The PDK used here is IHP SG13G2 with a modified .lib file: the timing, capacitance and power values were changed, while the .lef, .gds and wire RC files are unchanged. All results below are for the modified .lib, and differ from what the original PDK gives.

### config.mk
export PLATFORM = ihp-sg13g2
export DESIGN_NAME = store_buffer_flat
export DESIGN_NICKNAME = d
export VERILOG_FILES = /design/src/rtl/store_buffer_if.sv /design/src/rtl/store_buffer.sv /design/src/flat_wrapper.sv
export SDC_FILE = /design/constraint.sdc
export NUM_CORES = 1
export LEC_CHECK = 0
export ABC_AREA = 0
export BUFFER_PORTS_ARGS = -buffer_cell sg13g2_buf_2
export CORE_ASPECT_RATIO = 0.6
export CORE_MARGIN = 24
export CORE_UTILIZATION = 39
export CTS_CLUSTER_SIZE = 8
export DETAILED_ROUTE_END_ITERATION = 7
export LIB_FILES = /design/modified/sg13g2_stdcell_typ_1p20V_25C.lib
export MAX_ROUTING_LAYER = Metal4
export SLEW_MARGIN = 20
export SYNTH_ARGS = -nofsm -noshare
export SYNTH_HDL_FRONTEND = slang
export SYNTH_SLANG_ARGS = --single-unit
### constraint.sdc
create_clock -name clk -period 2.97 [get_ports clk]
set_input_delay 0.4455 -clock clk [delete_from_list [all_inputs] [get_ports clk]]
set_output_delay 0.4455 -clock clk [all_outputs]
set_load 0.02 [all_outputs]
### src/rtl/store_buffer_if.sv
// rtl/store_buffer_if.sv - store request and memory write handshake bundle
interface store_buffer_if;
  logic        st_valid;
  logic        st_ready;
  logic [31:0] st_addr;
  logic [31:0] st_data;
  logic [1:0]  st_size;
  logic        mem_req;
  logic        mem_ack;
  logic [31:0] mem_addr;
  logic [31:0] mem_wdata;
  logic [3:0]  mem_be;

  modport slave (
    input  st_valid, st_addr, st_data, st_size, mem_ack,
    output st_ready, mem_req, mem_addr, mem_wdata, mem_be
  );

  modport master (
    output st_valid, st_addr, st_data, st_size, mem_ack,
    input  st_ready, mem_req, mem_addr, mem_wdata, mem_be
  );
endinterface

### src/rtl/store_buffer.sv
// rtl/store_buffer.sv - aligning store FIFO draining to data memory
// Stores are lane-aligned at push time; loads hitting a queued word raise ld_conflict.
module store_buffer #(
  parameter int DEPTH = 4
) (
  input  logic                     clk,
  input  logic                     rst,
  store_buffer_if.slave            bus,
  input  logic [31:0]              ld_addr,
  output logic                     ld_conflict,
  output logic                     st_misalign,
  output logic [$clog2(DEPTH):0]   count,
  output logic                     empty
);
  localparam int PW = $clog2(DEPTH);
  localparam int CW = PW + 1;

  logic [PW-1:0] rd_q, rd_d, wr_q, wr_d;
  logic [CW-1:0] count_q, count_d;
  logic          mis_q, mis_d;

  logic [29:0]   addr_mem [DEPTH];
  logic [31:0]   data_mem [DEPTH];
  logic [3:0]    be_mem   [DEPTH];

  logic [3:0]    be_n;
  logic [31:0]   data_n;
  logic          misaligned;
  logic          full, push, wr_en, pop;
  logic [PW-1:0] off;
  logic          unused_ld_bits;

  assign full          = (count_q == CW'(DEPTH));
  assign empty         = (count_q == '0);
  assign count         = count_q;
  assign st_misalign   = mis_q;
  assign bus.st_ready  = !full;
  assign bus.mem_req   = !empty;
  assign push          = bus.st_valid && !full;
  assign wr_en         = push && !misaligned;
  assign pop           = !empty && bus.mem_ack;
  assign unused_ld_bits = ^ld_addr[1:0];

  always_comb begin
    be_n       = 4'b1111;
    data_n     = bus.st_data;
    misaligned = 1'b0;
    case (bus.st_size)
      2'b00: begin
        be_n   = 4'b0001 << bus.st_addr[1:0];
        data_n = {4{bus.st_data[7:0]}};
      end
      2'b01: begin
        be_n       = bus.st_addr[1] ? 4'b1100 : 4'b0011;
        data_n     = {2{bus.st_data[15:0]}};
        misaligned = bus.st_addr[0];
      end
      default: misaligned = |bus.st_addr[1:0];
    endcase
  end

  always_comb begin
    rd_d    = rd_q;
    wr_d    = wr_q;
    if (wr_en) wr_d = wr_q + PW'(1);
    if (pop)   rd_d = rd_q + PW'(1);
    count_d = count_q + CW'(wr_en) - CW'(pop);
    mis_d   = push && misaligned;
  end

  always_ff @(posedge clk or posedge rst) begin
    if (rst) begin
      rd_q    <= '0;
      wr_q    <= '0;
      count_q <= '0;
      mis_q   <= 1'b0;
    end else begin
      rd_q    <= rd_d;
      wr_q    <= wr_d;
      count_q <= count_d;
      mis_q   <= mis_d;
    end
  end

  // Entry storage needs no reset: every read of it is qualified by occupancy.
  always_ff @(posedge clk) begin
    if (wr_en) begin
      addr_mem[wr_q] <= bus.st_addr[31:2];
      data_mem[wr_q] <= data_n;
      be_mem[wr_q]   <= be_n;
    end
  end

  assign bus.mem_addr  = empty ? '0 : {addr_mem[rd_q], 2'b00};
  assign bus.mem_wdata = empty ? '0 : data_mem[rd_q];
  assign bus.mem_be    = empty ? '0 : be_mem[rd_q];

  // An entry is live when its distance from the head is below the occupancy.
  always_comb begin
    ld_conflict = 1'b0;
    off         = '0;
    for (int i = 0; i < DEPTH; i++) begin
      off = PW'(i) - rd_q;
      if (({1'b0, off} < count_q) && (addr_mem[i] == ld_addr[31:2]))
        ld_conflict = 1'b1;
    end
  end
endmodule

### src/flat_wrapper.sv
// flat-port wrapper written by rule: the top's interface ports become plain ports
module store_buffer_flat 
#(
  parameter int DEPTH = 4
)
  (clk, rst, ld_addr, ld_conflict, st_misalign, count, empty, bus_st_valid, bus_st_addr, bus_st_data, bus_st_size, bus_mem_ack, bus_st_ready, bus_mem_req, bus_mem_addr, bus_mem_wdata, bus_mem_be);
  store_buffer_if bus_i ();
  input  logic clk;
  input  logic rst;
  input  logic [31:0] ld_addr;
  output logic ld_conflict;
  output logic st_misalign;
  output logic [$clog2(DEPTH):0] count;
  output logic empty;
  input wire logic [$bits(bus_i.st_valid)-1:0] bus_st_valid;
  input wire logic [$bits(bus_i.st_addr)-1:0] bus_st_addr;
  input wire logic [$bits(bus_i.st_data)-1:0] bus_st_data;
  input wire logic [$bits(bus_i.st_size)-1:0] bus_st_size;
  input wire logic [$bits(bus_i.mem_ack)-1:0] bus_mem_ack;
  output wire logic [$bits(bus_i.st_ready)-1:0] bus_st_ready;
  output wire logic [$bits(bus_i.mem_req)-1:0] bus_mem_req;
  output wire logic [$bits(bus_i.mem_addr)-1:0] bus_mem_addr;
  output wire logic [$bits(bus_i.mem_wdata)-1:0] bus_mem_wdata;
  output wire logic [$bits(bus_i.mem_be)-1:0] bus_mem_be;
  assign bus_i.st_valid = bus_st_valid;
  assign bus_i.st_addr = bus_st_addr;
  assign bus_i.st_data = bus_st_data;
  assign bus_i.st_size = bus_st_size;
  assign bus_i.mem_ack = bus_mem_ack;
  assign bus_st_ready = bus_i.st_ready;
  assign bus_mem_req = bus_i.mem_req;
  assign bus_mem_addr = bus_i.mem_addr;
  assign bus_mem_wdata = bus_i.mem_wdata;
  assign bus_mem_be = bus_i.mem_be;
  store_buffer #(.DEPTH(DEPTH)) u_core (.clk(clk), .rst(rst), .bus(bus_i), .ld_addr(ld_addr), .ld_conflict(ld_conflict), .st_misalign(st_misalign), .count(count), .empty(empty));
endmodule
### ihp-sg13g2_excerpts/config.mk
# Excerpt of ihp-sg13g2/config.mk
# A value set with ?= is a default, which the design's own settings replace.
export DONT_USE_CELLS += \
sg13g2_lgcp_1 \
sg13g2_sighold \
sg13g2_slgcp_1 \
sg13g2_dfrbp_2
export CORE_MARGIN ?= 17.5
export PLACE_DENSITY ?= 0.65
export MIN_ROUTING_LAYER    ?= Metal2
export MAX_ROUTING_LAYER    ?= Metal5
### ihp-sg13g2_excerpts/tech.lef
# Excerpt of ihp-sg13g2/lef/sg13g2_tech.lef
LAYER Metal1
  TYPE ROUTING ;
  DIRECTION HORIZONTAL ;
  PITCH 0.42 ;
  WIDTH 0.16 ;
END Metal1
LAYER Metal2
  TYPE ROUTING ;
  DIRECTION VERTICAL ;
  PITCH 0.48 ;
  WIDTH 0.20 ;
END Metal2
LAYER Metal3
  TYPE ROUTING ;
  DIRECTION HORIZONTAL ;
  PITCH 0.42 ;
  WIDTH 0.20 ;
END Metal3
LAYER Metal4
  TYPE ROUTING ;
  DIRECTION VERTICAL ;
  PITCH 0.48 ;
  WIDTH 0.20 ;
END Metal4
LAYER Metal5
  TYPE ROUTING ;
  DIRECTION HORIZONTAL ;
  PITCH 0.42 ;
  WIDTH 0.20 ;
END Metal5
# Excerpt of ihp-sg13g2/lef/sg13g2_stdcell.lef
SITE CoreSite
  CLASS CORE ;
  SIZE 0.48 BY 3.78 ;
END CoreSite
### ihp-sg13g2_excerpts/setRC.tcl
# Excerpt of ihp-sg13g2/setRC.tcl
# Resistance in kohm and capacitance in pF, per um of wire. Final timing uses extracted values instead.
set_layer_rc -layer Metal2 -resistance 2.53519E-03 -capacitance 1.69121E-04
set_layer_rc -layer Metal3 -resistance 1.54329E-03 -capacitance 1.82832E-04
set_layer_rc -layer Metal4 -resistance 6.31424E-04 -capacitance 1.66454E-04
set_layer_rc -layer Metal5 -resistance 6.84051E-04 -capacitance 8.57431E-05
set_wire_rc -signal -resistance 2.07259E-03 -capacitance 1.73072E-04
set_wire_rc -clock -resistance 2.48603E-03 -capacitance 1.44812E-04
### ihp-sg13g2_excerpts/modified/cells.lib
/* modified .lib: these are not the original PDK's values */
/* An excerpt, not the whole library; the values are the modified ones that the flow read. Cells:
   for some kinds of gate, the type with the most total area after synthesis (run 1). It also covers
   part of the worst setup path after layout (run 1). Delay tables are given for some arcs of that
   path, cut to the rows and columns near its slews and loads. The other tables are samples, cut to
   their first index points. Everything else is left out. */
/* /design/modified/sg13g2_stdcell_typ_1p20V_25C.lib (modified) */
library (sg13g2_stdcell_typ_1p20V_25C) {
  delay_model : table_lookup;
  capacitive_load_unit (1,pf);
  leakage_power_unit : "1pW";
  time_unit : "1ns";
  voltage_unit : "1V";
  input_threshold_pct_fall : 50;
  input_threshold_pct_rise : 50;
  nom_voltage : 1.2;
  output_threshold_pct_fall : 50;
  output_threshold_pct_rise : 50;
  slew_lower_threshold_pct_fall : 20;
  slew_lower_threshold_pct_rise : 20;
  slew_upper_threshold_pct_fall : 80;
  slew_upper_threshold_pct_rise : 80;
  power_lut_template (POWER_7x7ds1) {
    variable_1 : input_transition_time;
    variable_2 : total_output_net_capacitance;
  }
  lu_table_template (TIMING_DELAY_7x7ds1) {
    variable_1 : input_net_transition;
    variable_2 : total_output_net_capacitance;
  }
  power_lut_template (passive_POWER_7x1ds1) {
    variable_1 : input_transition_time;
  }
  cell (sg13g2_a21oi_1) {
    area : 9.072;
    cell_leakage_power : 247.27;
    pin (Y) {
      direction : "output";
      function : "!((A1*A2)+B1)";
      max_capacitance : 0.3;
      timing () {
        related_pin : "A1";
        timing_sense : negative_unate;
        timing_type : combinational;
        cell_rise (TIMING_DELAY_7x7ds1) {
          index_1 ("0.0186, 0.0966");
          index_2 ("0.001, 0.0234, 0.039");
          values ( \
            "0.0516012, 0.196573, 0.29561", \
            "0.0799126, 0.232278, 0.331781" \
          );
        }
      }
    }
    pin (A1) {
      direction : "input";
      capacitance : 0.00316462;
      rise_capacitance : 0.00313522;
      fall_capacitance : 0.00319402;
    }
    pin (A2) {
      direction : "input";
      capacitance : 0.00320196;
      rise_capacitance : 0.00325061;
      fall_capacitance : 0.00315332;
    }
    pin (B1) {
      direction : "input";
      capacitance : 0.0030222;
      rise_capacitance : 0.00309624;
      fall_capacitance : 0.00294818;
    }
  }
  cell (sg13g2_and2_1) {
    area : 9.072;
    cell_leakage_power : 152.747;
    pin (X) {
      direction : "output";
      function : "(A*B)";
      max_capacitance : 0.3;
      timing () {
        related_pin : "A";
        timing_sense : positive_unate;
        timing_type : combinational;
        cell_fall (TIMING_DELAY_7x7ds1) {
          index_1 ("0.0966, 0.174");
          index_2 ("0.001, 0.0234");
          values ( \
            "0.0638556, 0.104547", \
            "0.0787056, 0.120535" \
          );
        }
      }
    }
    pin (A) {
      direction : "input";
      capacitance : 0.00236458;
      rise_capacitance : 0.00236626;
      fall_capacitance : 0.00236289;
    }
    pin (B) {
      direction : "input";
      capacitance : 0.00235859;
      rise_capacitance : 0.00240823;
      fall_capacitance : 0.00230895;
    }
  }
  cell (sg13g2_buf_16) {
    area : 45.36;
    cell_leakage_power : 1676.32;
    pin (X) {
      direction : "output";
      function : "A";
      max_capacitance : 4.8;
    }
    pin (A) {
      direction : "input";
      capacitance : 0.0165384;
      rise_capacitance : 0.0168157;
      fall_capacitance : 0.0162611;
    }
  }
  cell (sg13g2_buf_2) {
    area : 9.072;
    pin (X) {
      direction : "output";
      function : "A";
      max_capacitance : 0.6;
      timing () {
        related_pin : "A";
        timing_sense : positive_unate;
        timing_type : combinational;
        cell_fall (TIMING_DELAY_7x7ds1) {
          index_1 ("0.0186, 0.0966");
          index_2 ("0.001, 0.0468");
          values ( \
            "0.0592163, 0.118891", \
            "0.0944088, 0.155345" \
          );
        }
      }
    }
    pin (A) {
      direction : "input";
      capacitance : 0.00254068;
      rise_capacitance : 0.00258311;
      fall_capacitance : 0.00249825;
    }
  }
  cell (sg13g2_dfrbpq_1) {
    area : 48.9888;
    cell_leakage_power : 816.826;
    pin (Q) {
      direction : "output";
      function : "IQ";
      max_capacitance : 0.3;
      timing () {
        related_pin : "CLK";
        timing_sense : non_unate;
        timing_type : rising_edge;
        cell_fall (TIMING_DELAY_7x7ds1) {
          index_1 ("0.0186, 0.0966");
          index_2 ("0.0234, 0.039");
          values ( \
            "0.219574, 0.255918", \
            "0.259196, 0.295683" \
          );
        }
      }
    }
    pin (CLK) {
      direction : "input";
      capacitance : 0.00329592;
      rise_capacitance : 0.00353353;
      fall_capacitance : 0.00301871;
      internal_power () {
        rise_power (passive_POWER_7x1ds1) {
          index_1 ("0.0186, 0.0966");
          values ( \
            "0.0201052, 0.0194021" \
          );
        }
      }
    }
    pin (D) {
      direction : "input";
      capacitance : 0.00168935;
      rise_capacitance : 0.00167734;
      fall_capacitance : 0.00170137;
    }
    pin (RESET_B) {
      direction : "input";
      capacitance : 0.00605313;
      rise_capacitance : 0.00606494;
      fall_capacitance : 0.00604327;
    }
    ff (IQ,IQN) {
      clear : "RESET_B'";
      clocked_on : "CLK";
      next_state : "D";
    }
  }
  cell (sg13g2_inv_1) {
    area : 5.4432;
    cell_leakage_power : 107.105;
    pin (Y) {
      direction : "output";
      function : "!(A)";
      max_capacitance : 0.3;
      timing () {
        related_pin : "A";
        timing_sense : negative_unate;
        timing_type : combinational;
        cell_fall (TIMING_DELAY_7x7ds1) {
          index_1 ("0.3294, 0.6408");
          index_2 ("0.0234, 0.039, 0.0648");
          values ( \
            "0.174442, 0.223564, 0.290035", \
            "0.239159, 0.305716, 0.3936" \
          );
        }
      }
    }
    pin (A) {
      direction : "input";
      capacitance : 0.00321154;
      rise_capacitance : 0.0032695;
      fall_capacitance : 0.0031536;
    }
  }
  cell (sg13g2_mux2_1) {
    area : 18.144;
    cell_leakage_power : 532.092;
    pin (X) {
      direction : "output";
      function : "(!S*A0)+(S*A1)";
      max_capacitance : 0.3;
      timing () {
        related_pin : "A0";
        timing_sense : positive_unate;
        timing_type : combinational;
        cell_rise (TIMING_DELAY_7x7ds1) {
          index_1 ("0.0186, 0.0966, 0.174");
          index_2 ("0.001, 0.0234, 0.039");
          values ( \
            "0.0521009, 0.0986729, 0.127947", \
            "0.0755211, 0.122313, 0.15165", \
            "0.0914583, 0.138839, 0.16827" \
          );
        }
      }
      internal_power () {
        related_pin : "S";
        rise_power (POWER_7x7ds1) {
          index_1 ("0.0186, 0.0966");
          index_2 ("0.001, 0.0234");
          values ( \
            "0.00971214, 0.0101194", \
            "0.00961441, 0.010001" \
          );
        }
      }
    }
    pin (A0) {
      direction : "input";
      capacitance : 0.00339227;
      rise_capacitance : 0.00344407;
      fall_capacitance : 0.00334046;
    }
    pin (A1) {
      direction : "input";
      capacitance : 0.00351922;
      rise_capacitance : 0.00357082;
      fall_capacitance : 0.00346763;
    }
    pin (S) {
      direction : "input";
      capacitance : 0.00616138;
      rise_capacitance : 0.00621784;
      fall_capacitance : 0.00610492;
    }
  }
  cell (sg13g2_nand2_1) {
    area : 7.2576;
    cell_leakage_power : 121.868;
    pin (Y) {
      direction : "output";
      function : "!(A*B)";
      max_capacitance : 0.3;
      timing () {
        related_pin : "A";
        timing_sense : negative_unate;
        timing_type : combinational;
        cell_rise (TIMING_DELAY_7x7ds1) {
          index_1 ("0.0186, 0.0966");
          index_2 ("0.001, 0.0234, 0.039");
          values ( \
            "0.0152211, 0.0581964, 0.0871643", \
            "0.0292828, 0.0867737, 0.116775" \
          );
        }
      }
    }
    pin (A) {
      direction : "input";
      capacitance : 0.00271277;
      rise_capacitance : 0.00275198;
      fall_capacitance : 0.00267357;
    }
    pin (B) {
      direction : "input";
      capacitance : 0.00279943;
      rise_capacitance : 0.00291027;
      fall_capacitance : 0.00268859;
    }
  }
  cell (sg13g2_nor3_1) {
    area : 9.072;
    pin (Y) {
      direction : "output";
      function : "!(A+B+C)";
      max_capacitance : 0.3;
      timing () {
        related_pin : "C";
        timing_sense : negative_unate;
        timing_type : combinational;
        cell_rise (TIMING_DELAY_7x7ds1) {
          index_1 ("0.0186, 0.0966, 0.174");
          index_2 ("0.0234, 0.039, 0.0648");
          values ( \
            "0.191927, 0.294388, 0.463558", \
            "0.21399, 0.316852, 0.486487", \
            "0.236735, 0.339363, 0.509165" \
          );
        }
      }
    }
    pin (A) {
      direction : "input";
      capacitance : 0.00370351;
      rise_capacitance : 0.00365326;
      fall_capacitance : 0.00375374;
    }
    pin (B) {
      direction : "input";
      capacitance : 0.00371738;
      rise_capacitance : 0.00370556;
      fall_capacitance : 0.00372921;
    }
    pin (C) {
      direction : "input";
      capacitance : 0.00356547;
      rise_capacitance : 0.0036607;
      fall_capacitance : 0.00347025;
    }
  }
  cell (sg13g2_nor4_1) {
    area : 10.8864;
    cell_leakage_power : 153.633;
    pin (Y) {
      direction : "output";
      function : "!(A+B+C+D)";
      max_capacitance : 0.3;
    }
    pin (A) {
      direction : "input";
      capacitance : 0.0036737;
      rise_capacitance : 0.00363145;
      fall_capacitance : 0.00371594;
    }
    pin (B) {
      direction : "input";
      capacitance : 0.00369369;
      rise_capacitance : 0.00368246;
      fall_capacitance : 0.00370491;
    }
    pin (C) {
      direction : "input";
      capacitance : 0.00365597;
      rise_capacitance : 0.00367299;
      fall_capacitance : 0.00363893;
    }
    pin (D) {
      direction : "input";
      capacitance : 0.00348409;
      rise_capacitance : 0.00359709;
      fall_capacitance : 0.0033711;
    }
  }
  cell (sg13g2_o21ai_1) {
    area : 9.072;
    cell_leakage_power : 136.771;
    pin (Y) {
      direction : "output";
      function : "!((A1+A2)*B1)";
      max_capacitance : 0.3;
      timing () {
        related_pin : "A1";
        timing_sense : negative_unate;
        timing_type : combinational;
        cell_rise (TIMING_DELAY_7x7ds1) {
          index_1 ("0.0186, 0.0966, 0.174");
          index_2 ("0.001, 0.0234, 0.039");
          values ( \
            "0.0588205, 0.196792, 0.291266", \
            "0.0839065, 0.225308, 0.320031", \
            "0.100218, 0.249713, 0.344783" \
          );
        }
      }
    }
    pin (A1) {
      direction : "input";
      capacitance : 0.0032704;
      rise_capacitance : 0.00336025;
      fall_capacitance : 0.00318055;
    }
    pin (A2) {
      direction : "input";
      capacitance : 0.00324038;
      rise_capacitance : 0.00342171;
      fall_capacitance : 0.00305905;
    }
    pin (B1) {
      direction : "input";
      capacitance : 0.00311334;
      rise_capacitance : 0.00320063;
      fall_capacitance : 0.00302605;
    }
  }
  cell (sg13g2_or4_1) {
    area : 14.5152;
    cell_leakage_power : 162.583;
    pin (X) {
      direction : "output";
      function : "(A+B+C+D)";
      max_capacitance : 0.3;
      timing () {
        related_pin : "A";
        timing_sense : positive_unate;
        timing_type : combinational;
        cell_rise (TIMING_DELAY_7x7ds1) {
          index_1 ("0.0186, 0.0966");
          index_2 ("0.001, 0.0234, 0.039");
          values ( \
            "0.075656, 0.153654, 0.203141", \
            "0.123906, 0.201732, 0.251236" \
          );
        }
      }
    }
    pin (A) {
      direction : "input";
      capacitance : 0.00320893;
      rise_capacitance : 0.00322526;
      fall_capacitance : 0.0031926;
    }
    pin (B) {
      direction : "input";
      capacitance : 0.00309647;
      rise_capacitance : 0.00313999;
      fall_capacitance : 0.00305295;
    }
    pin (C) {
      direction : "input";
      capacitance : 0.00305584;
      rise_capacitance : 0.00311906;
      fall_capacitance : 0.00299264;
    }
    pin (D) {
      direction : "input";
      capacitance : 0.00295404;
      rise_capacitance : 0.00308335;
      fall_capacitance : 0.00282473;
    }
  }
  cell (sg13g2_tiehi) {
    area : 7.2576;
    cell_leakage_power : 73.7439;
    pin (L_HI) {
      direction : "output";
      function : "1";
    }
  }
  cell (sg13g2_xor2_1) {
    area : 14.5152;
    cell_leakage_power : 203.299;
    pin (X) {
      direction : "output";
      function : "(A^B)";
      max_capacitance : 0.3;
      timing () {
        related_pin : "A";
        timing_sense : non_unate;
        timing_type : combinational;
        cell_rise (TIMING_DELAY_7x7ds1) {
          index_1 ("0.0186, 0.0966");
          index_2 ("0.001, 0.0234, 0.039");
          values ( \
            "0.0428701, 0.139187, 0.205154", \
            "0.0637579, 0.16335, 0.229532" \
          );
        }
      }
      internal_power () {
        related_pin : "B";
        rise_power (POWER_7x7ds1) {
          index_1 ("0.0186, 0.0966");
          index_2 ("0.001, 0.0234");
          values ( \
            "0.00742155, 0.00698425", \
            "0.00669373, 0.00663575" \
          );
        }
      }
    }
    pin (A) {
      direction : "input";
      capacitance : 0.0064347;
      rise_capacitance : 0.00651129;
      fall_capacitance : 0.00635811;
    }
    pin (B) {
      direction : "input";
      capacitance : 0.00575188;
      rise_capacitance : 0.00584278;
      fall_capacitance : 0.00566098;
    }
  }
}
# results with the modified .lib
The excerpt's cells in the synthesized netlist (run 1)
Cells by type
  dfrbpq_1: count 272, area 13325.0 sq um
  mux2_1: count 152, area 2757.9 sq um
  xor2_1: count 120, area 1741.8 sq um
  o21ai_1: count 115, area 1043.3 sq um
  nand2_1: count 125, area 907.2 sq um
  buf_16: count 16, area 725.8 sq um
  and2_1: count 68, area 616.9 sq um
  a21oi_1: count 39, area 353.8 sq um
  nor4_1: count 28, area 304.8 sq um
  buf_2: count 22, area 199.6 sq um
  nor3_1: count 9, area 81.6 sq um
  inv_1: count 6, area 32.7 sq um
  or4_1: count 1, area 14.5 sq um
  tiehi: count 1, area 7.3 sq um
  types not in the excerpt (18): count 215, area 4060.6 sq um
  total: count 1189, area 26172.7 sq um

Cell delays on the worst setup path of the routed design (run 1)
With extracted wires. A load is pins plus wire; the timer also models wire resistance, so a delay can differ from the table's value at that load.
Start of the path
  path type: reg2out
  launch clock arrival: 0.2531 ns
Arc by arc
  dfrbpq_1: pins CLK to Q, edges rise to fall, input wire delay 0.0000 ns, input slew 0.0236 ns, output load 0.0380 pF, cell delay 0.2559 ns
  nor3_1: pins C to Y, edges fall to rise, input wire delay 0.0002 ns, input slew 0.1277 ns, output load 0.0463 pF, cell delay 0.3724 ns
  inv_1: pins A to Y, edges rise to fall, input wire delay 0.0018 ns, input slew 0.4454 ns, output load 0.0462 pF, cell delay 0.2736 ns
  buf_1: pins A to X, edges fall to fall, input wire delay 0.0023 ns, input slew 0.2000 ns, output load 0.0885 pF, cell delay 0.3019 ns
  buf_1: pins A to X, edges fall to fall, input wire delay 0.0054 ns, input slew 0.2686 ns, output load 0.0356 pF, cell delay 0.2033 ns
  and2_1: pins A to X, edges fall to fall, input wire delay 0.0001 ns, input slew 0.1141 ns, output load 0.0054 pF, cell delay 0.0752 ns
  buf_2: pins A to X, edges fall to fall, input wire delay 0.0000 ns, input slew 0.0208 ns, output load 0.0226 pF, cell delay 0.0882 ns
End of the path
  arrival time: 1.8337 ns
  required time: 2.5245 ns
  setup slack: 0.6908 ns

# results with the modified .lib
==> out/metrics.yaml, run 1 <==
cts:
  clkTransAtPathRegs_ps: 20
  htreeDepth: 3
  cts_hold_buffers: 0
  cts_made_buffers: 43
  cts_resized: 0
  cts_setup_buffers: 0
  clkLatencyLatePin_ps: 260
  cts-root-buf: "buf_16"
  cts_tree: "built"
  clkSinkCount: 272
  clockBufferDepth: 3
timing:
  tns_ps: 0
  tightest_slew_ps: 505.9
  finalHoldViolations: 0
  setup_violations: 0
  slew-limit-headroom_pct: 79.82
  drv_fanout: 0
  slew_viol_final: 0
  post-route-min-period_ps: 2279
  setup_slack_ps: 690.8
  fmax_ghz: 0.4388
  period_share_pct: 76.74
  rsz0062_at_grt: "false"
  skew_ps: 8.335
setup_path:
  r2r_cells: 5
  timing.critical_path.mode_cell: "buf_1"
  path_cells: "nor3_1 -> inv_1 -> buf_1 -> buf_1 -> and2_1 -> buf_2"
  worstSetupPathType: "flip-flop to output port"
  cp_slowest_stage_delay_ps: 370
  crit_fanout: 8
  startpoint_type: "flip-flop"
  arrival_ps: 1830
  critPathLaunch: "u_core.count[2]"
  crit_path_top_delay_cell: "nor3_1"
  crit_path_end: "bus_mem_wdata[20]"
  r2r_end: "u_core.data_mem[3][14]"
  reg2reg_setup_slack_ps: 1160
  end_kind: "output port"
  crit_required_ps: 2520
  timing.rr.start: "u_core.count[2]"
route:
  totalWireLength_mm: 57.14
  route.antenna.remaining_nets: 0
  dr_wl_metal4_um: 521
  wire_per_inst_um: 34.20
  drt_iter0_drc: 458
  drc_errors: 0
  wl_metal3_mm: 28.65
  routed-via-count: 9620
  first_pass_iters: 4
  wl_metal2_mm: 27.97
  via_per_inst: 5.757
die:
  coreArea_mm2: 0.06567
  initial_core_util_pct: 39.86
  fp.dieW_um: 382.4
  fp.dieArea_mm2: 0.09510
  rows: 52
  nWellTaps: 0
  ios: 178
  die_h_um: 248.7
placed_design:
  io_buffers: 173
  place_area_mm2: 0.02873
  globalplace.congestion: 0.6214
  dp_slack_ps: 695.7
  hpwl_mm: 45.77
final_layout:
  diodes: 0
  nets: 1769
  drive_gt1_share_pct: 14.36
  syn_to_final_growth_pct: 18.26
  mostFrequentLayoutCells: "dfrbpq_1 (272), tiehi (264), buf_2 (187)"
  layout_commonest_cell: "dfrbpq_1"
  fin_area_mm2: 0.03095
yosys:
  synth.avg_cell_area_um2: 22.01
  synth_top_area_cell: "dfrbpq_1"
  yosysWarnings: 1
  synth_area_leaders: "dfrbpq_1 (51%), mux2_1 (11%), mux4_1 (9.6%)"
  ys_ff_latch: 272
  synth_top_area_share_pct: 50.91
  synth_area_mm2: 0.02617
  synth_cell_types: 32
  synth_cells: 1189
  ys.flop_type: "dfrbpq_1"
  ys_seq_area_share_pct: 50.91
power:
  ir_drop_mv: 13.80
  p_leak_nw: 3127
  fin_total_pwr_mw: 25.01
  powerDensity_mw_per_mm2: 807.9
global_routing:
  grt_pass1_wl_mm: 84.32
  antenna_found_initial: 0
  grt_pass1_vias: 10667
  grt_max_degree: 9
  track_usage_pct: 10.80
  grt-ovfl-total: 0
job:
  drv_cap: 0
hold_path:
  min_path_type: "flip-flop to flip-flop"
status:
  status: "complete, no violations"
[synth_stat cells (15+ instances only)]
library cell	count
nor4_1	28
xor2_1	120
mux2_1	152
and2_1	68
nor2b_1	17
buf_2	22
o21ai_1	115
nand2_1	125
dfrbpq_1	272
mux4_1	66
nor2_1	15
buf_1	54
buf_16	16
a21oi_1	39
[how the worst min path moves through the flow]
stage | startpoint | cells after the start | slack [ps] | end
after global placement | u_core.data_mem[1][28] | 2 | 260 | u_core.data_mem[1][28]
final | u_core.data_mem[1][9] | 2 | 270 | u_core.data_mem[1][9]
after floorplan | u_core.be_mem[2][0] | 2 | 260 | u_core.be_mem[2][0]
after global routing | u_core.data_mem[1][28] | 2 | 280 | u_core.data_mem[1][28]
after detailed placement | u_core.data_mem[2][23] | 2 | 270 | u_core.data_mem[2][23]
after CTS | u_core.data_mem[2][23] | 2 | 280 | u_core.data_mem[2][23]
[flip-flops by register name, indices dropped and copies added, names as in the netlist]
signal / flops
u_core.addr_mem: 120
u_core.be_mem: 16
u_core.count: 3
u_core.data_mem: 128
u_core.rd_q: 2
u_core.st_misalign: 1
u_core.wr_q: 2
[power breakdown]
part / total [mW] / internal [mW] / switching, mW
sequential: 14.4 / 13.5 / 0.927
combinational: 6.34 / 3.52 / 2.82
clock: 4.25 / 3.02 / 1.23
[cell families after synthesis]
kind of cell / count (synthesis) / synth area share (%)
muxes: 218 / 20.15
buffers and inverters: 124 / 7.016
AOI/OAI and AO/OA: 156 / 5.442
and+or+nand+nor: 292 / 9.497
xor gates and xnor gates: 125 / 6.932
DFF: 272 / 50.91
other: 2 / 0.05546
[critical path, delay by kind of cell, from the launching register on]
family	cells	cell delay [ps]
buf+inv	4	860
simple gates	2	450
flops	1	260
[final cells by class]
type	instances	area (µm²)
fillers	3702	34710
flip-flops and latches	272	13330
multi-input cells	791	11000
repair buffers	287	2444
clock buffers	49	2223
tie cells	266	1931
inverters	6	32.66
[metal layers]
metal | GRT usage, % | vias to the layer above | part of all wire [%]
Metal5 | - | - | 0
Metal2 | 17.07 | 4439 | 49
Metal1 | - | 5111 | -
Metal4 | 0.01339 | 0 | 0.91
Metal3 | 14.34 | 70 | 50
[through the flow]
step	instances	utilization [%]	hold WS, ps
2_1_floorplan	1453	-	256.9
5_1_grt	1671	47.13	284.4
3_3_place_gp	1621	43.74	264.2
3_5_place_dp	1622	43.75	269.4
4_1_cts	1671	47.13	276.4
6_report	1671	47.13	273.9
No activity file was read; power rests on OpenSTA's default activity.
==> inputs of run 2 (changes only) <==
Clock period 2.97 ns to 2.3 ns, I/O delays scaled along.
# results with the modified .lib
==> out/metrics.yaml, run 2 (same netlist as run 1, synthesis figures left out) <==
placed_design:
  place_inst: 1631  # was 1,622
  dp_slack_ps: 152.8  # was 695.7 ps
  io_buffers: 173  # unchanged
  place_area_mm2: 0.02880  # was 0.02873 mm²
  globalplace.congestion: 0.6306  # was 0.6214
  hpwl_mm: 45.44  # was 45.77 mm
timing:
  slew-limit-headroom_pct: 80.46  # was 79.82%
  setup_violations: 0  # unchanged
  tightest_slew_ps: 490.0  # was 505.9 ps
  rsz0062_at_grt: "false"  # unchanged
  drv_fanout: 0  # unchanged
  post-route-min-period_ps: 1963
  setup_slack_ps: 336.6  # was 690.8 ps
  slew_viol_final: 0  # unchanged
  tns_ps: 0  # unchanged
  period_share_pct: 85.37
  fmax_ghz: 0.5093
  whs_ps: 227.1  # was 273.9 ps
  finalHoldViolations: 0  # unchanged
  skew_ps: 17.18  # was 8.335 ps
die:
  initial_core_util_pct: 39.86  # unchanged
  ios: 178  # unchanged
  coreArea_mm2: 0.06567  # unchanged
  fp.dieW_um: 382.4  # unchanged
  die_h_um: 248.7  # unchanged
  rows: 52  # unchanged
  nWellTaps: 0  # unchanged
  fp.dieArea_mm2: 0.09510  # unchanged
route:
  drt_iter0_drc: 520  # was 458
  routed-via-count: 9598  # was 9,620
  totalWireLength_mm: 56.80  # was 57.14 mm
  route.antenna.remaining_nets: 0  # unchanged
  drc_errors: 0  # unchanged
  wl_metal3_mm: 28.57  # was 28.65 mm
  first_pass_iters: 4  # unchanged
  dr_wl_metal4_um: 438  # was 521 µm
  wl_metal2_mm: 27.80  # was 27.97 mm
  wire_per_inst_um: 33.81  # was 34.20 µm
  via_per_inst: 5.713  # was 5.757
power:
  powerDensity_mw_per_mm2: 1040  # was 807.9 mW/mm²
  fin_total_pwr_mw: 32.27  # was 25.01 mW
  ir_drop_mv: 16.77  # was 13.80 mV
  p_leak_nw: 3112  # was 3127 nW
setup_path:
  worstSetupPathType: "flip-flop to flip-flop"  # was flip-flop to output port
  end_kind: "flip-flop"  # was output port
  startpoint_type: "flip-flop"  # unchanged
  timing.critical_path.mode_cell: "buf_1"  # unchanged
  arrival_ps: 2090  # was 1830 ps
  crit_path_top_delay_cell: "a221oi_1"  # was nor3_1
  path_buf_inv: 3  # was 4
  path_cells: "buf_1 -> nor2_1 -> a221oi_1 -> nand3b_1 -> buf_1 -> buf_1 -> o21ai_1"  # was nor3_1 -> inv_1 -> buf_1 -> buf_1 -> and2_1 -> buf_2
  cp_slowest_stage_delay_ps: 440  # was 370 ps
  path_delay_family: "buffers and inverters"  # unchanged
  crit_required_ps: 2430  # was 2520 ps
  crit_fanout: 8  # unchanged
cts:
  htreeDepth: 3  # unchanged
  cts_setup_buffers: 0  # unchanged
  clkSinkCount: 272  # unchanged
  clkLatencyLatePin_ps: 270  # was 260 ps
  cts-root-buf: "buf_16"  # unchanged
  cts_hold_buffers: 0  # unchanged
  clockBufferDepth: 3  # unchanged
  cts_made_buffers: 43  # unchanged
  cts_tree: "built"  # unchanged
  clkTransAtPathRegs_ps: 30  # was 20 ps
  cts_resized: 0  # unchanged
final_layout:
  mostFrequentLayoutCells: "dfrbpq_1 (272), tiehi (264), buf_2 (185)"  # was dfrbpq_1 (272), tiehi (264), buf_2 (187)
  diodes: 0  # unchanged
  syn_to_final_growth_pct: 18.52  # was 18.26%
  nets: 1778  # was 1,769
  fin_area_mm2: 0.03102  # was 0.03095 mm²
  largest_reg_flops: 128  # unchanged
  ff_latch_area_mm2: 0.01333  # unchanged
  multi_input_area_mm2: 0.01100  # unchanged
  final_util_pct: 47.24  # was 47.13%
  fin_cells: 1680  # was 1,671
  largest-register: "u_core.data_mem"  # unchanged
  drive_gt1_share_pct: 14.23  # was 14.36%
  top_regs: "u_core.data_mem: 128 flops, u_core.addr_mem: 120 flops, u_core.be_mem: 16 flops"  # unchanged
  layout_commonest_cell: "dfrbpq_1"  # unchanged
  fillers: 3747  # was 3,702
job:
  drv_cap: 0  # unchanged
global_routing:
  grt_pass1_wl_mm: 83.84  # was 84.32 mm
  grt_max_degree: 9  # unchanged
  antenna_found_initial: 0  # unchanged
  track_usage_pct: 10.83  # was 10.80%
  grt-ovfl-total: 0  # unchanged
  grt_pass1_vias: 10768  # was 10,667
status:
  status: "complete, no violations"  # unchanged
hold_path:
  min_path_type: "primary input to flip-flop"  # was flip-flop to flip-flop
## run 2: cell types whose count changed in the layout (fill, tap and decap cells not counted), sizes merged
cell  delta
buf      +9
## run 2: final cells by class
cell class,count,share of cell area (%)
timing repair buffer,296,8.101
multi-input combinational,791,35.45
tie,266,6.223
inverter,6,0.1053
sequential,272,42.96
clock buffer,49,7.165
## run 2: power breakdown
group / internal (mW) / switching (mW)
sequential: 17.4 / 1.21
clock: 3.90 / 1.58
combinational: 4.56 / 3.61
## run 2: routing by layer
metal,GRT usage [%],part of all wire (%)
Metal5,-,0
Metal4,0.03572,0.77
Metal3,14.56,50
Metal2,16.88,49
## run 2: final timing paths
path | startpoint | cells after the start | to | slack [ps]
setup / recovery | u_core.count[1] | 7 | u_core.data_mem[1][18] | 340
hold / removal | bus_st_valid | 2 | u_core.st_misalign | 230
setup reg to reg | u_core.count[1] | 7 | u_core.data_mem[1][18] | 340
hold reg to reg | u_core.data_mem[1][10] | 2 | u_core.data_mem[1][10] | 270
max in group asynchronous | rst | 2 | u_core.wr_q[1] | 1800
min in group asynchronous | rst | 2 | u_core.st_misalign | 470
==> inputs of run 3 (changes only) <==
Settings changed: ABC_AREA 0 to 1.
# results with the modified .lib
==> out/metrics.yaml, run 3 <==
status:
  status: "complete, no violations"  # unchanged
setup_path:
  arrival_ps: 1750  # was 2090 ps
  startpoint_type: "flip-flop"  # unchanged
  crit_path_top_delay_cell: "buf_1"  # was a221oi_1
  crit_required_ps: 1960  # was 2430 ps
  worstSetupPathType: "flip-flop to output port"  # was flip-flop to flip-flop
  path_cells: "inv_1 -> nand3_1 -> buf_1 -> buf_1 -> nand3_1 -> nor2_1 -> nand2_1 -> nor2_1 -> nand3_1 -> nand3_1 -> buf_2"  # was buf_1 -> nor2_1 -> a221oi_1 -> nand3b_1 -> buf_1 -> buf_1 -> o21ai_1
  crit_fanout: 8  # unchanged
  cp_slowest_stage_delay_ps: 270  # was 440 ps
  path_buf_inv: 4  # was 3
  path_delay_family: "buffers and inverters"  # unchanged
  timing.critical_path.mode_cell: "nand3_1"  # was buf_1
  end_kind: "output port"  # was flip-flop
route:
  via_per_inst: 5.686  # was 5.713
  wl_metal2_mm: 33.40  # was 27.80 mm
  dr_wl_metal4_mm: 2.248  # was 438 µm
  wl_metal3_mm: 37.17  # was 28.57 mm
  routed-via-count: 13545  # was 9,598
  totalWireLength_mm: 72.83  # was 56.80 mm
  drc_errors: 0  # unchanged
  route.antenna.remaining_nets: 0  # unchanged
  wire_per_inst_um: 30.57  # was 33.81 µm
  drt_iter0_drc: 916  # was 520
  first_pass_iters: 5  # was 4
timing:
  rsz0062_at_grt: "false"  # unchanged
  fmax_ghz: 0.4782  # was 0.5093 GHz
  whs_ps: 236.5  # was 227.1 ps
  finalHoldViolations: 0  # unchanged
  skew_ps: 9.417  # was 17.18 ps
  slew_viol_final: 0  # unchanged
  post-route-min-period_ps: 2091  # was 1963 ps
  period_share_pct: 90.92  # was 85.37%
  setup_violations: 0  # unchanged
  tns_ps: 0  # unchanged
  slew-limit-headroom_pct: 78.63  # was 80.46%
  tightest_slew_ps: 535.8  # was 490.0 ps
  drv_fanout: 0  # unchanged
yosys:
  ys_seq_area_share_pct: 49.14  # was 50.91%
  synth_top_area_cell: "dfrbpq_1"  # unchanged
  synth_top_area_share_pct: 49.14  # was 50.91%
  yosysWarnings: 1  # unchanged
  synth_area_mm2: 0.02712  # was 0.02617 mm²
  synth.avg_cell_area_um2: 14.60  # was 22.01 µm²
  yosysMostFrequentCell: "nand2_1"  # was dfrbpq_1
  yosys-top-cells-count: "nand2_1 (513), o21ai_1 (300), dfrbpq_1 (272), inv_1 (156), nor2_1 (145)"  # was dfrbpq_1 (272), mux2_1 (152), nand2_1 (125), xor2_1 (120), o21ai_1 (115)
  synth_cells: 1857  # was 1,189
  ys_ff_latch: 272  # unchanged
  ys.flop_type: "dfrbpq_1"  # unchanged
  synth_cell_types: 26  # was 32
  synth_area_leaders: "dfrbpq_1 (49%), nand2_1 (14%), o21ai_1 (10%)"  # was dfrbpq_1 (51%), mux2_1 (11%), mux4_1 (9.6%)
global_routing:
  antenna_found_initial: 0  # unchanged
  grt_pass1_vias: 13980  # was 10,768
  grt_max_degree: 9  # unchanged
  grt_pass1_wl_mm: 105.9  # was 83.84 mm
  grt-ovfl-total: 0  # unchanged
  track_usage_pct: 13.10  # was 10.83%
final_layout:
  nets: 2480  # was 1,778
  drive_gt1_share_pct: 10.37  # was 14.23%
  mostFrequentLayoutCells: "nand2_1 (513), o21ai_1 (300), dfrbpq_1 (272)"  # was dfrbpq_1 (272), tiehi (264), buf_2 (185)
  top_regs: "u_core.data_mem: 128 flops, u_core.addr_mem: 120 flops, u_core.be_mem: 16 flops"  # unchanged
  largest-register: "u_core.data_mem"  # unchanged
  final_util_pct: 47.80  # was 47.24%
  syn_to_final_growth_pct: 20.19  # was 18.52%
  layout_commonest_cell: "nand2_1"  # was dfrbpq_1
  largest_reg_flops: 128  # unchanged
  diodes: 0  # unchanged
die:
  initial_core_util_pct: 39.77  # was 39.86%
  die_h_um: 252.3  # was 248.7 µm
  fp.dieW_um: 388.4  # was 382.4 µm
  ios: 178  # unchanged
  fp.dieArea_mm2: 0.09798  # was 0.09510 mm²
  nWellTaps: 0  # unchanged
  rows: 53  # was 52
  coreArea_mm2: 0.06818  # was 0.06567 mm²
power:
  p_leak_nw: 3106  # was 3112 nW
  ir_drop_mv: 21.85  # was 16.77 mV
  powerDensity_mw_per_mm2: 989.9  # was 1040 mW/mm²
cts:
  clkLatencyLatePin_ps: 270  # about the same
  clkSinkCount: 272  # unchanged
  clockBufferDepth: 3  # unchanged
  cts_setup_buffers: 0  # unchanged
  htreeDepth: 3  # unchanged
  cts_tree: "built"  # unchanged
  cts-root-buf: "buf_16"  # unchanged
  clkTransAtPathRegs_ps: 30  # about the same
  cts_made_buffers: 43  # unchanged
  cts_hold_buffers: 0  # unchanged
hold_path:
  min_path_type: "primary input to flip-flop"  # unchanged
placed_design:
  io_buffers: 173  # unchanged
  hpwl_mm: 59.18  # was 45.44 mm
  globalplace.congestion: 0.6492  # was 0.6306
job:
  drv_cap: 0  # unchanged
==> run 3: cells by family after synthesis <==
family,after synthesis,synth area share (%)
AOI/OAI and AO/OA,395,13.83
xor gates and xnor gates,57,3.051
buffers and inverters,280,8.692
DFF,272,49.14
muxes,26,1.740
other,2,0.05353
and+or+nand+nor,825,23.49
==> run 3: path summary, 6_finish.rpt <==
check | slack (ps) | depth (start not counted) | endpoint | from
setup / recovery | 210 | 11 | ld_conflict | u_core.count[1]
hold / removal | 240 | 3 | u_core.st_misalign | bus_st_valid
setup reg to reg | 480 | 9 | u_core.data_mem[2][22] | u_core.count[1]
hold reg to reg | 280 | 2 | u_core.data_mem[1][15] | u_core.data_mem[1][15]
max in group asynchronous | 1760 | 2 | u_core.count[0] | rst
min in group asynchronous | 510 | 2 | u_core.st_misalign | rst
==> run 3: worst register-to-register path, stage by stage (launching register included) <==
cell and delay (ps):
dfrbpq_1 250, inv_1 130, nand3_1 80, nand2_1 60
nor2b_2 60, buf_1 160, nand3_1 460, buf_4 230
buf_1 150, o21ai_1 110
==> run 3: per-stage QoR <==
stage          instance area (µm²)  instances  setup WS, ps  power [mW]
6_report                     32590       2382         208.8       32.26
5_1_grt                      32590       2382         34.76       33.45
4_1_cts                      32590       2382         108.8       32.27
3_5_place_dp                 30370       2333         377.7       26.76
3_3_place_gp                 30370       2333         395.9       26.54
2_1_floorplan                29030       2121         906.8       23.44
==> run 3: per-layer routing <==
layer	global-route usage, %	share of wire, %
Metal4	0.2038	3.1
Metal3	18.12	51
Metal5	-	0
Metal2	19.81	46
==> run 3: final cells by class <==
cell class                 instances  area [µm²]
fill                            4090       35590
sequential                       272       13330
multi-input combinational       1303       11420
timing repair buffer             333        2820
clock buffer                      49        2223
tie                              266        1931
inverter                         159       872.7
==> run 3: where the power goes <==
group | switching, mW | internal, mW
clock | 1.60 | 3.91
combinational | 4.77 | 3.43
sequential | 1.24 | 17.3
==> run 3: timing repair <==
| item | 4_1_cts | 5_1_grt |
|---|---|---|
| gates resized for setup | 0 | 1 |
| hold endpoints to repair | 0 | 0 |
| endpoints found under the setup margin | 0 | 8 |
